`src/rtl/dm_uart_tx_pkg.sv`:
```
// Shared definitions for the memory-mapped UART transmitter: bus widths, register
// offsets within the 16-byte window, STATUS bit positions, TX FSM state encoding and
// the baud divisor clamp helper.
package dm_uart_tx_pkg;

  localparam int unsigned BusWidth  = 32;
  localparam int unsigned ByteWidth = 8;
  localparam int unsigned DivWidth  = 16;

  // Register offsets, selected by address[3:2]
  localparam logic [1:0] OffTxData  = 2'd0;
  localparam logic [1:0] OffStatus  = 2'd1;
  localparam logic [1:0] OffBaudDiv = 2'd2;
  localparam logic [1:0] OffScratch = 2'd3;

  // STATUS register bit positions
  localparam int unsigned StatFull     = 0;
  localparam int unsigned StatEmpty    = 1;
  localparam int unsigned StatBusy     = 2;
  localparam int unsigned StatOverflow = 3;
  localparam int unsigned StatCountLo  = 4;
  localparam int unsigned StatCountHi  = 7;
  localparam int unsigned StatParity   = 8;

  localparam logic [DivWidth-1:0] MinDiv = 16'd2;

  typedef enum logic [2:0] {
    StIdle,
    StStart,
    StData,
    StParity,
    StStop
  } tx_state_e;

  // A divisor below 2 cannot form a bit period; such writes are stored as 2.
  function automatic logic [DivWidth-1:0] clamp_div(input logic [DivWidth-1:0] v);
    return (v < MinDiv) ? MinDiv : v;
  endfunction

endpackage

```
`src/rtl/dm_uart_tx_fifo.sv`:
```
// Synchronous FIFO for the UART transmit path.
// Ports:
//   clock, reset      system clock, synchronous active-high reset (flushes pointers)
//   push, din         write request and data; ignored when full unless popping this cycle
//   pop, dout         read request and head-of-queue data (dout is combinational)
//   full, empty       occupancy flags
//   count             number of stored entries, 0..DEPTH
// Pointers carry one extra MSB so full and empty are distinguishable when the index bits match.
module dm_uart_tx_fifo #(
  parameter int unsigned WIDTH = 8,
  parameter int unsigned DEPTH = 8
) (
  input  logic                     clock,
  input  logic                     reset,
  input  logic                     push,
  input  logic                     pop,
  input  logic [WIDTH-1:0]         din,
  output logic [WIDTH-1:0]         dout,
  output logic                     full,
  output logic                     empty,
  output logic [$clog2(DEPTH):0]   count
);

  localparam int unsigned Aw = $clog2(DEPTH);

  logic [WIDTH-1:0] mem_q [DEPTH];
  logic [Aw:0]      wr_ptr_q, rd_ptr_q;
  logic             do_push, do_pop;

  assign empty = (wr_ptr_q == rd_ptr_q);
  assign full  = (wr_ptr_q[Aw] != rd_ptr_q[Aw]) && (wr_ptr_q[Aw-1:0] == rd_ptr_q[Aw-1:0]);
  assign count = wr_ptr_q - rd_ptr_q;
  assign dout  = mem_q[rd_ptr_q[Aw-1:0]];

  // A pop in the same cycle frees the slot, so a push into a full FIFO still lands.
  assign do_pop  = pop && !empty;
  assign do_push = push && (!full || do_pop);

  always_ff @(posedge clock) begin
    if (reset) begin
      wr_ptr_q <= '0;
      rd_ptr_q <= '0;
    end else begin
      if (do_push) wr_ptr_q <= wr_ptr_q + 1'b1;
      if (do_pop)  rd_ptr_q <= rd_ptr_q + 1'b1;
    end
  end

  always_ff @(posedge clock) begin
    if (do_push && !reset) mem_q[wr_ptr_q[Aw-1:0]] <= din;
  end

endmodule

```
`src/rtl/dm_uart_tx.sv`:
```
// Memory-mapped UART transmitter on the CPU data-memory bus.
// Register window of 16 bytes at BASE_ADDR; reads are registered (valid the cycle after the
// address) and return 0 outside the window, so data_out can be OR-combined with Memory's.
// Ports:
//   clock, reset   system clock, synchronous active-high reset
//   address        byte address; window hit when address[31:4] == BASE_ADDR[31:4]
//   width          access width; 4 honoured everywhere, 1 only at offset 0 byte 0
//   write_en       write strobe
//   data_in        write data
//   data_out       registered read data (0 for writes, misses and unsupported widths)
//   tx             serial output, idle high, 8 data bits LSB first
//   irq            level: FIFO empty and transmitter idle
// Build option: define DM_UART_PARITY_EN to insert an even-parity bit after the data bits
// (STATUS[8] then reads 1).
module dm_uart_tx
  import dm_uart_tx_pkg::*;
#(
  parameter logic [31:0] BASE_ADDR   = 32'h0000_0300,
  parameter int unsigned FIFO_DEPTH  = 8,
  parameter int unsigned DEFAULT_DIV = 16
) (
  input  logic                clock,
  input  logic                reset,
  input  logic [BusWidth-1:0] address,
  input  logic [3:0]          width,
  input  logic                write_en,
  input  logic [BusWidth-1:0] data_in,
  output logic [BusWidth-1:0] data_out,
  output logic                tx,
  output logic                irq
);

  localparam int unsigned CntW = $clog2(FIFO_DEPTH) + 1;
  localparam logic [DivWidth-1:0] ResetDiv = clamp_div(DivWidth'(DEFAULT_DIV));

`ifdef DM_UART_PARITY_EN
  localparam logic ParityEn = 1'b1;
  logic parity_q, parity_d;
`else
  localparam logic ParityEn = 1'b0;
`endif

  // Bus decode
  logic [1:0] offset;
  logic       acc_ok, wr_acc, rd_acc;

  assign offset = address[3:2];
  assign acc_ok = (address[31:4] == BASE_ADDR[31:4]) &&
                  ((width == 4'd4) ||
                   ((width == 4'd1) && (offset == OffTxData) && (address[1:0] == 2'b00)));
  assign wr_acc = acc_ok && write_en;
  assign rd_acc = acc_ok && !write_en;

  // FIFO
  logic                 fifo_push, fifo_pop, fifo_full, fifo_empty;
  logic [ByteWidth-1:0] fifo_dout;
  logic [CntW-1:0]      fifo_count;
  logic                 push_drop;

  assign fifo_push = wr_acc && (offset == OffTxData);
  assign push_drop = fifo_push && fifo_full && !fifo_pop;

  dm_uart_tx_fifo #(
    .WIDTH (ByteWidth),
    .DEPTH (FIFO_DEPTH)
  ) u_fifo (
    .clock (clock),
    .reset (reset),
    .push  (fifo_push),
    .pop   (fifo_pop),
    .din   (data_in[ByteWidth-1:0]),
    .dout  (fifo_dout),
    .full  (fifo_full),
    .empty (fifo_empty),
    .count (fifo_count)
  );

  // Registers
  logic                overflow_q, overflow_d;
  logic [DivWidth-1:0] baud_div_q, baud_div_d;
  logic [BusWidth-1:0] scratch_q, scratch_d;
  logic [BusWidth-1:0] data_out_q, data_out_d;

  // Transmitter
  tx_state_e            state_q, state_d;
  logic [DivWidth-1:0]  cnt_q, cnt_d;
  logic [ByteWidth-1:0] shift_q, shift_d;
  logic [2:0]           bit_idx_q, bit_idx_d;
  logic                 tx_q, tx_d;
  logic                 busy;

  assign busy = (state_q != StIdle);

  always_comb begin
    overflow_d = overflow_q;
    baud_div_d = baud_div_q;
    scratch_d  = scratch_q;
    if (push_drop) overflow_d = 1'b1;
    if (wr_acc) begin
      case (offset)
        OffStatus:  if (data_in[StatOverflow]) overflow_d = 1'b0;
        OffBaudDiv: baud_div_d = clamp_div(data_in[DivWidth-1:0]);
        OffScratch: scratch_d = data_in;
        default:    ;
      endcase
    end
  end

  // Read path
  logic [BusWidth-1:0] status;
  logic [BusWidth-1:0] count_ext;

  always_comb begin
    count_ext = BusWidth'(fifo_count);
    status    = '0;
    status[StatFull]     = fifo_full;
    status[StatEmpty]    = fifo_empty;
    status[StatBusy]     = busy;
    status[StatOverflow] = overflow_q;
    status[StatCountHi:StatCountLo] = (count_ext > 32'd15) ? 4'hF : count_ext[3:0];
    status[StatParity]   = ParityEn;
  end

  always_comb begin
    data_out_d = '0;
    if (rd_acc) begin
      case (offset)
        OffStatus:  data_out_d = status;
        OffBaudDiv: data_out_d = {16'h0, baud_div_q};
        OffScratch: data_out_d = scratch_q;
        default:    data_out_d = '0;
      endcase
    end
  end

  // TX FSM: each state lasts baud_div_q clocks; the divisor is sampled at every bit boundary
  // so a new BAUD_DIV only affects the following bit.
  logic                bit_done, load;
  logic [DivWidth-1:0] reload;

  assign bit_done = (cnt_q == '0);
  assign reload   = baud_div_q - 16'd1;

  always_comb begin
    state_d   = state_q;
    cnt_d     = cnt_q - 16'd1;
    shift_d   = shift_q;
    bit_idx_d = bit_idx_q;
    fifo_pop  = 1'b0;
    load      = 1'b0;
`ifdef DM_UART_PARITY_EN
    parity_d  = parity_q;
`endif

    unique case (state_q)
      StIdle: begin
        cnt_d = cnt_q;
        if (!fifo_empty) load = 1'b1;
      end
      StStart: begin
        if (bit_done) begin
          state_d   = StData;
          bit_idx_d = 3'd0;
          cnt_d     = reload;
        end
      end
      StData: begin
        if (bit_done) begin
          cnt_d = reload;
          if (bit_idx_q == 3'd7) begin
            state_d = ParityEn ? StParity : StStop;
          end else begin
            shift_d   = shift_q >> 1;
            bit_idx_d = bit_idx_q + 3'd1;
          end
        end
      end
      StParity: begin
        if (bit_done) begin
          state_d = StStop;
          cnt_d   = reload;
        end
      end
      StStop: begin
        if (bit_done) begin
          if (!fifo_empty) load = 1'b1;
          else state_d = StIdle;
        end
      end
      default: state_d = StIdle;
    endcase

    // Back-to-back frames go straight from STOP to START without an idle cycle.
    if (load) begin
      fifo_pop = 1'b1;
      state_d  = StStart;
      shift_d  = fifo_dout;
      cnt_d    = reload;
`ifdef DM_UART_PARITY_EN
      parity_d = ^fifo_dout;
`endif
    end

    // tx is registered from the next state so it changes exactly at the bit boundary.
    unique case (state_d)
      StStart:  tx_d = 1'b0;
      StData:   tx_d = shift_d[0];
`ifdef DM_UART_PARITY_EN
      StParity: tx_d = parity_d;
`endif
      default:  tx_d = 1'b1;
    endcase
  end

  always_ff @(posedge clock) begin
    if (reset) begin
      overflow_q <= 1'b0;
      baud_div_q <= ResetDiv;
      scratch_q  <= '0;
      data_out_q <= '0;
      state_q    <= StIdle;
      cnt_q      <= '0;
      shift_q    <= '0;
      bit_idx_q  <= '0;
      tx_q       <= 1'b1;
`ifdef DM_UART_PARITY_EN
      parity_q   <= 1'b0;
`endif
    end else begin
      overflow_q <= overflow_d;
      baud_div_q <= baud_div_d;
      scratch_q  <= scratch_d;
      data_out_q <= data_out_d;
      state_q    <= state_d;
      cnt_q      <= cnt_d;
      shift_q    <= shift_d;
      bit_idx_q  <= bit_idx_d;
      tx_q       <= tx_d;
`ifdef DM_UART_PARITY_EN
      parity_q   <= parity_d;
`endif
    end
  end

  assign data_out = data_out_q;
  assign tx       = tx_q;
  assign irq      = fifo_empty && !busy;

endmodule

```
`config.mk`:
```
export PLATFORM = asap7
export DESIGN_NAME = dm_uart_tx
export DESIGN_NICKNAME = d
export VERILOG_FILES = /design/src/rtl/dm_uart_tx_pkg.sv /design/src/rtl/dm_uart_tx_fifo.sv /design/src/rtl/dm_uart_tx.sv
export SDC_FILE = /design/constraint.sdc
export NUM_CORES = 1
export LEC_CHECK = 0
export BUFFER_PORTS_ARGS = -buffer_cell BUFx2_ASAP7_75t_R
export CAP_MARGIN = 20
export CORE_ASPECT_RATIO = 2
export CORE_MARGIN = 1
export CORE_UTILIZATION = 60
export CORNER = WC
export CTS_CLUSTER_DIAMETER = 30
export DETAILED_ROUTE_END_ITERATION = 16
export PLACE_DENSITY = 0.84
export SLEW_MARGIN = 0
export SYNTH_ARGS = -nofsm -noshare
export SYNTH_HDL_FRONTEND = slang
export SYNTH_SLANG_ARGS = --single-unit
export TNS_END_PERCENT = 1
```
`constraint.sdc`:
```
# times in ps, capacitances in fF
create_clock -name clock -period 750 [get_ports clock]
set_input_delay 37.5 -clock clock [delete_from_list [all_inputs] [get_ports clock]]
set_output_delay 37.5 -clock clock [all_outputs]
set_load 0.5 [all_outputs]
```
==> impl_metrics.csv, run 1 <==
group,metric,value,unit
status,status,"finished, final reports clean",
place,detailedPlace.worstSlack,153.8,ps
route,wl_per_cell,2.258,um
sta,finalHoldViolations,0,
clocking,clock_tree_from_tritoncts,"built",
route,route.m3.wl,1.832,mm
route,maxUsedRoutingLayer,"M5",
synth,synth-seq-cells,187,
route,detail_route.vias_per_cell,7.355,
route,drt_pre_antenna_iters,4,
synth,netlist-cell-type-count,34,
setup_path,worst-setup-path-type,"register to output port",
route,total_number_of_vias,10080,
place,dp_hpwl,2.233,mm
clocking,clockBufferDepth,2,
clocking,numClockSinks,187,
global_routing,grt_pass1_vias,9607,
floorplanning,die_area,306.6,um2
floorplanning,std_cell_rows,80,
clocking,clkSlewWorstSetupHoldPaths,21,ps
synth,synth_seq_area_share,38.30,%
pwr,p_per_area,4642,mW/mm2
global_routing,maximum_number_of_pins_on_one_net_before_global_route_repair,54,
sta,tightestPinTransition,232.0,ps
route,drt_wl_total,3.093,mm
sta,worst_clock_skew,11.51,ps
sta,maxClockFrequency,1461,MHz
route,drt_first_iter_violations,238,
clocking,worst_skew_pair.late_latency,116,ps
clocking,ctsHtreeMaxLevel,4,
sta,maxSlewHeadroom,27.50,%
synth,ys_warn_count,1,
synth,syn_inst,1130,
setup_path,highest_fanout_seen_on_the_critical_path,17,
clocking,clock_buffer_count_from_cts,17,
setup_path,cp.arrival,647,ps
route,detail_route.drc_violations,0,
finish,layout-drive-gt1-share,38.93,%
route,wirelength_m2,882,um
floorplanning,placeableCoreArea,234.4,um2
sta,post-route-worst-setup-slack,65.71,ps
route,antenna_violating_nets_post_route,0,
setup_path,timing.critical_path.required,713,ps
synth,ys.flop_type,"DFFHQNx1_ASAP7_75t_R",
floorplanning,horizontal_die_dimension,12.89,um
finish,post_layout_util,67.17,%
setup_path,timing.critical_path.to_type,"output port",
finish,nFillCells,1124,
sta,fin_setup_tns,0,ps
clocking,cts_root_buf,"BUFx8_ASAP7_75t_R",
pwr,leakagePower,2157,nW
pwr,fin_total_pwr,0.7311,mW
global_routing,grt_overflow,0,
setup_path,path_cells,"XOR2x2 -> OR4x1 -> OR2x2 -> INVx1 -> BUFx2",
sta,setup_repair_after_global_routing_missed_its_margin,"false",
floorplanning,dieHeight,23.78,um
finish,synthToLayoutAreaGrowth,10.60,%
sta,final_period_minus_worst_setup_slack,684.3,ps
place,gp_congestion,0.5763,
sta,number_of_max_slew_violations_in_the_final_report,0,
finish,insertedDiodeCount,0,
clocking,post_cts.repair.setup_buffers,0,
setup_path,timing.critical_path.slowest_stage_cell,"INVx1_ASAP7_75t_R",
finish,layout_net_count,1270,
setup_path,cpPeakStageDelay,115,ps
global_routing,grt_first_pass_wirelength,4.725,mm
floorplanning,io-pin-count,105,
job,maxCapViolations,0,
global_routing,globalRouteTotalUtil,12.13,%
synth,syn-num-nets,1203,
synth,synthArstFlopShare,0,%
setup_path,worstSetupStartpointType,"register",
sta,post-route-period-util,91.24,%
pwr,peakVddDrop,3.185,mV
place,io_buffers,104,
hold_path,hold_path_class,"input port to register",
synth,synth_area,142.4,um2
route,m4_wirelength,236,um
synth,synth_area_per_cell,0.1260,um2
sta,setup-violations-final,0,
floorplanning,start_util,60.73,%
[synth_stat cells (5+ instances only)]
| master | n | area (um2) |
|---|---|---|
| DFFHQNx1_ASAP7_75t_R | 187 | 54.53 |
| INVx1_ASAP7_75t_R | 135 | 5.905 |
| NAND2x1_ASAP7_75t_R | 122 | 10.67 |
| OA211x2_ASAP7_75t_R | 103 | 12.01 |
| BUFx2_ASAP7_75t_R | 85 | 6.197 |
| OA21x2_ASAP7_75t_R | 80 | 8.165 |
| AO21x1_ASAP7_75t_R | 73 | 6.386 |
| NOR2x1_ASAP7_75t_R | 46 | 4.024 |
| AND3x1_ASAP7_75t_R | 41 | 3.587 |
| BUFx3_ASAP7_75t_R | 39 | 3.412 |
| OR3x1_ASAP7_75t_R | 28 | 2.449 |
| AND2x2_ASAP7_75t_R | 22 | 1.925 |
| OR4x1_ASAP7_75t_R | 21 | 2.143 |
| AND4x1_ASAP7_75t_R | 17 | 1.735 |
| XNOR2x2_ASAP7_75t_R | 17 | 2.726 |
| AOI21x1_ASAP7_75t_R | 15 | 1.750 |
| OA31x2_ASAP7_75t_R | 12 | 2.624 |
| OR5x1_ASAP7_75t_R | 12 | 1.400 |
| OAI21x1_ASAP7_75t_R | 11 | 1.283 |
| XOR2x2_ASAP7_75t_R | 11 | 1.764 |
| OR2x2_ASAP7_75t_R | 10 | 0.8748 |
| AND5x1_ASAP7_75t_R | 8 | 0.9331 |
| AOI211x1_ASAP7_75t_R | 7 | 1.225 |
| AO32x1_ASAP7_75t_R | 5 | 0.5832 |
[layer usage]
metal	track usage, %	vias up
M7	0	-
M6	0	0
M5	3.906	0
M4	2.890	95
M3	30.34	564
M2	20.72	5482
M1	-	3936
[timing repair]
action                                  CTS  global route
endpoints found under the hold margin    83             4
endpoints found under the setup margin    0             0
hold buffers                             53             4
resized for setup                         0             0
[worst paths after layout]
path	startpoint	cells past startpoint	endpoint	slack (ps)
setup reg to reg	u_fifo.rd_ptr_q[1]	7	u_fifo.mem_q[1][7]	161
setup / recovery	u_fifo.rd_ptr_q[1]	5	irq	66
hold / removal	data_in[14]	3	baud_div_q[14]	6
hold reg to reg	scratch_q[28]	1	data_out[28]	80
[cell usage in the layout, fill, tap and decap left out, types with 15 or more instances in the layout]
cell / instances
NAND2x1_ASAP7_75t_R: 122
OA21x2_ASAP7_75t_R: 80
OR3x1_ASAP7_75t_R: 28
OA211x2_ASAP7_75t_R: 103
AND3x1_ASAP7_75t_R: 41
DFFHQNx1_ASAP7_75t_R: 185
NOR2x1_ASAP7_75t_R: 46
AO21x1_ASAP7_75t_R: 73
BUFx2_ASAP7_75t_R: 174
OR4x1_ASAP7_75t_R: 21
AND4x1_ASAP7_75t_R: 17
INVx1_ASAP7_75t_R: 134
AOI21x1_ASAP7_75t_R: 15
BUFx16f_ASAP7_75t_R: 16
AND2x2_ASAP7_75t_R: 22
XNOR2x2_ASAP7_75t_R: 17
[worst max-delay path: cells and delay by family, from the launching register on]
kind / cells / cell delay, ps
and+or+nand+nor: 2 / 178
xor gates and xnor gates: 1 / 57
buffers and inverters: 2 / 177
DFF: 1 / 113
[power by group]
part           internal (mW)  total, mW  switching, mW
Combinational         0.0990      0.211          0.110
Sequential             0.251      0.269         0.0170
Clock                  0.150      0.251          0.101
Total                  0.500      0.731          0.229
[sequential cells by signal, indices dropped and copies added (netlist names), named ones only]
signal	cells
baud_div_q	16
bit_idx_q	3
cnt_q	16
data_out	32
overflow_q	1
scratch_q	32
shift_q	8
state_q	3
tx	1
u_fifo.mem_q	64
u_fifo.rd_ptr_q	4
u_fifo.wr_ptr_q	4
[cell families (layout without fill, tap and decap cells)]
kind of cell    after synthesis  after routing  share of synthesized area, %
compound gates              316            316                         25.07
xor+xnor                     28             28                         3.154
fa+ha+maj                     2              2                        0.2867
buf+inv                     266            346                         11.86
flops                       187            187                         38.30
simple gates                331            331                         21.34
[area by class of cell]
cell class	count	area (um2)	area share, %
Timing Repair Buffer	179	13.24	8.407
Multi-Input combinational cell	677	70.98	45.07
Clock inverter	12	1.823	1.157
Tap cell	160	4.666	2.963
Sequential cell	187	54.56	34.64
Clock buffer	20	6.299	4.000
Inverter	135	5.919	3.759
[metrics by stage]
stage	instance area [um2]	hold WS [ps]	std cells
2_1_floorplan	142.4	54.64	1130
3_3_place_gp	145.2	81.52	1281
3_5_place_dp	145.2	81.83	1281
4_1_cts	157.2	0.08081	1366
5_1_grt	157.5	1.882	1370
6_report	157.5	5.540	1370
(Power assumes the default switching activity.)
==> inputs of run 2 (changes only) <==
- ABC_AREA: not set -> 0
- RECOVER_POWER: not set -> 100
==> run 2 against run 1 <==
Count of clock-buffer cells in the layout unchanged. Combinational power hardly changed. Final area is essentially flat. Via count barely moved. First-iteration DRC count decreased by 1.7%. Clock skew hardly changed. Worst setup slack about the same. Hold slack worse by 0.43 ps. Wire length is 0.13% higher. Sequential power hardly changed. Critical path type unchanged. Largest cell class unchanged. Highest routed layer unchanged.
==> impl_metrics.csv, run 2 (synthesis gave the netlist of run 1 again) <==
group,metric,value,unit
status,status,"finished, final reports clean",
place,detailedPlace.worstSlack,153.8,ps
floorplanning,io-pin-count,105,
sta,maxClockFrequency,1461,MHz
job,maxCapViolations,0,
pwr,peakVddDrop,3.187,mV
setup_path,path_cells,"XOR2x2 -> OR4x1 -> OR2x2 -> INVx1 -> BUFx2",
floorplanning,die_area,306.6,um2
place,gp_congestion,0.5763,
pwr,leakagePower,2153,nW
clocking,worst_skew_pair.late_latency,117,ps
route,detail_route.drc_violations,0,
sta,post-route-worst-setup-slack,65.69,ps
pwr,p_per_area,4647,mW/mm2
place,dp_hpwl,2.233,mm
setup_path,timing.critical_path.slowest_stage_cell,"INVx1_ASAP7_75t_R",
floorplanning,placeableCoreArea,234.4,um2
clocking,quantity_of_hold_fixing_buffers_added_after_cts,53,
sta,finalHoldViolations,0,
setup_path,highest_fanout_seen_on_the_critical_path,17,
sta,worst_clock_skew,11.51,ps
finish,largest_register_ff_count,64,
finish,insertedDiodeCount,0,
route,wl_per_cell,2.261,um
clocking,clkSlewWorstSetupHoldPaths,21,ps
global_routing,grt_pass1_vias,9607,
sta,final_period_minus_worst_setup_slack,684.3,ps
clocking,ctsHtreeMaxLevel,4,
clocking,cts_root_buf,"BUFx8_ASAP7_75t_R",
setup_path,worst-setup-path-type,"register to output port",
sta,fin_setup_tns,0,ps
sta,tightestPinTransition,230.3,ps
place,io_buffers,104,
finish,final_common_cell,"DFFHQNx1_ASAP7_75t_R",
sta,number_of_max_slew_violations_in_the_final_report,0,
global_routing,maximum_number_of_pins_on_one_net_before_global_route_repair,54,
clocking,post_cts.repair.setup_buffers,0,
global_routing,globalRouteTotalUtil,12.13,%
setup_path,timing.critical_path.to_type,"output port",
floorplanning,horizontal_die_dimension,12.89,um
sta,setup-violations-final,0,
route,drt_first_iter_violations,234,
hold_path,hold_path_class,"input port to register",
setup_path,timing.critical_path.required,713,ps
global_routing,grt_first_pass_wirelength,4.725,mm
finish,layout_net_count,1270,
clocking,clock_tree_from_tritoncts,"built",
route,total_number_of_vias,10080,
finish,layout-drive-gt1-share,38.93,%
finish,most_frequent_cells_in_the_layout,"185 x DFFHQNx1_ASAP7_75t_R, 176 x BUFx2_ASAP7_75t_R, 134 x INVx1_ASAP7_75t_R",
clocking,clock_buffer_count_from_cts,17,
sta,maxSlewHeadroom,28.03,%
clocking,numClockSinks,187,
floorplanning,dieHeight,23.78,um
global_routing,grt_overflow,0,
floorplanning,std_cell_rows,80,
clocking,post_cts_resized,0,
route,antenna_violating_nets_post_route,0,
sta,post-route-period-util,91.24,%
finish,synthToLayoutAreaGrowth,10.54,%
setup_path,cp.arrival,647,ps
route,drt_pre_antenna_iters,4,
setup_path,worstSetupStartpointType,"register",
setup_path,cpPeakStageDelay,114,ps
clocking,clockBufferDepth,2,
floorplanning,start_util,60.73,%
route,detail_route.vias_per_cell,7.356,
sta,setup_repair_after_global_routing_missed_its_margin,"false",
route,drt_wl_total,3.097,mm
-- run 2: cell count changes in the layout (fill, tap and decap cells not counted) --
cell / previous run / this run
BUFx2_ASAP7_75t_R: 174 / 176
BUFx3_ASAP7_75t_R: 2 / 1
BUFx6f_ASAP7_75t_R: 1 / 0
-- run 2: power by group --
group / internal, mW / total, mW / switching, mW
Combinational: 0.0990 / 0.211 / 0.110
Clock: 0.150 / 0.252 / 0.102
Sequential: 0.251 / 0.269 / 0.0170
Total: 0.500 / 0.731 / 0.229
-- run 2: layout make-up --
cell class / instances / area [um2]
well taps: 160 / 4.666
flip-flops and latches: 187 / 54.56
repair buffers: 179 / 13.15
multi-input cells: 677 / 70.98
fillers: 1127 / 77.06
clock buffers: 20 / 6.299
inverters: 135 / 5.919
clock inverters: 12 / 1.823
-- run 2: final timing paths --
check | slack, ps | from | cells after the start | end
setup / recovery | 66 | u_fifo.rd_ptr_q[1] | 5 | irq
hold / removal | 5 | data_in[0] | 3 | u_fifo.mem_q[3][0]
setup reg to reg | 160 | u_fifo.rd_ptr_q[1] | 7 | u_fifo.mem_q[1][7]
hold reg to reg | 80 | scratch_q[28] | 1 | data_out[28]
-- run 2: stage by stage --
| step | std cells | utilization [%] | hold slack, ps | area, um2 | power, mW |
|---|---|---|---|---|---|
| 6_report | 1370 | 67.13 | 5.107 | 157.4 | 0.7313 |
| 4_1_cts | 1366 | 67.05 | 0.08081 | 157.2 | 0.7287 |
| 3_5_place_dp | 1281 | 61.93 | 81.83 | 145.2 | 0.4800 |
| 5_1_grt | 1370 | 67.13 | 1.882 | 157.4 | 0.7463 |
| 2_1_floorplan | 1130 | - | 54.64 | 142.4 | 0.4570 |
| 3_3_place_gp | 1281 | 61.93 | 81.52 | 145.2 | 0.4786 |
-- run 2: routing by layer --
metal,routed length [um],global-route usage (%),vias to the layer above
M3,1831,30.34,582
M6,0,0,0
M2,891,20.72,5451
M4,226,2.890,109
M5,147,3.906,0
M7,0,0,-
M1,-,-,3936
-- run 2: critical path: cells and delay by family, from the launching register on --
family	cells	cell delay (ps)
AND/OR/NAND/NOR	2	178
buffers and inverters	2	176
flip-flops	1	113
XOR/XNOR	1	57
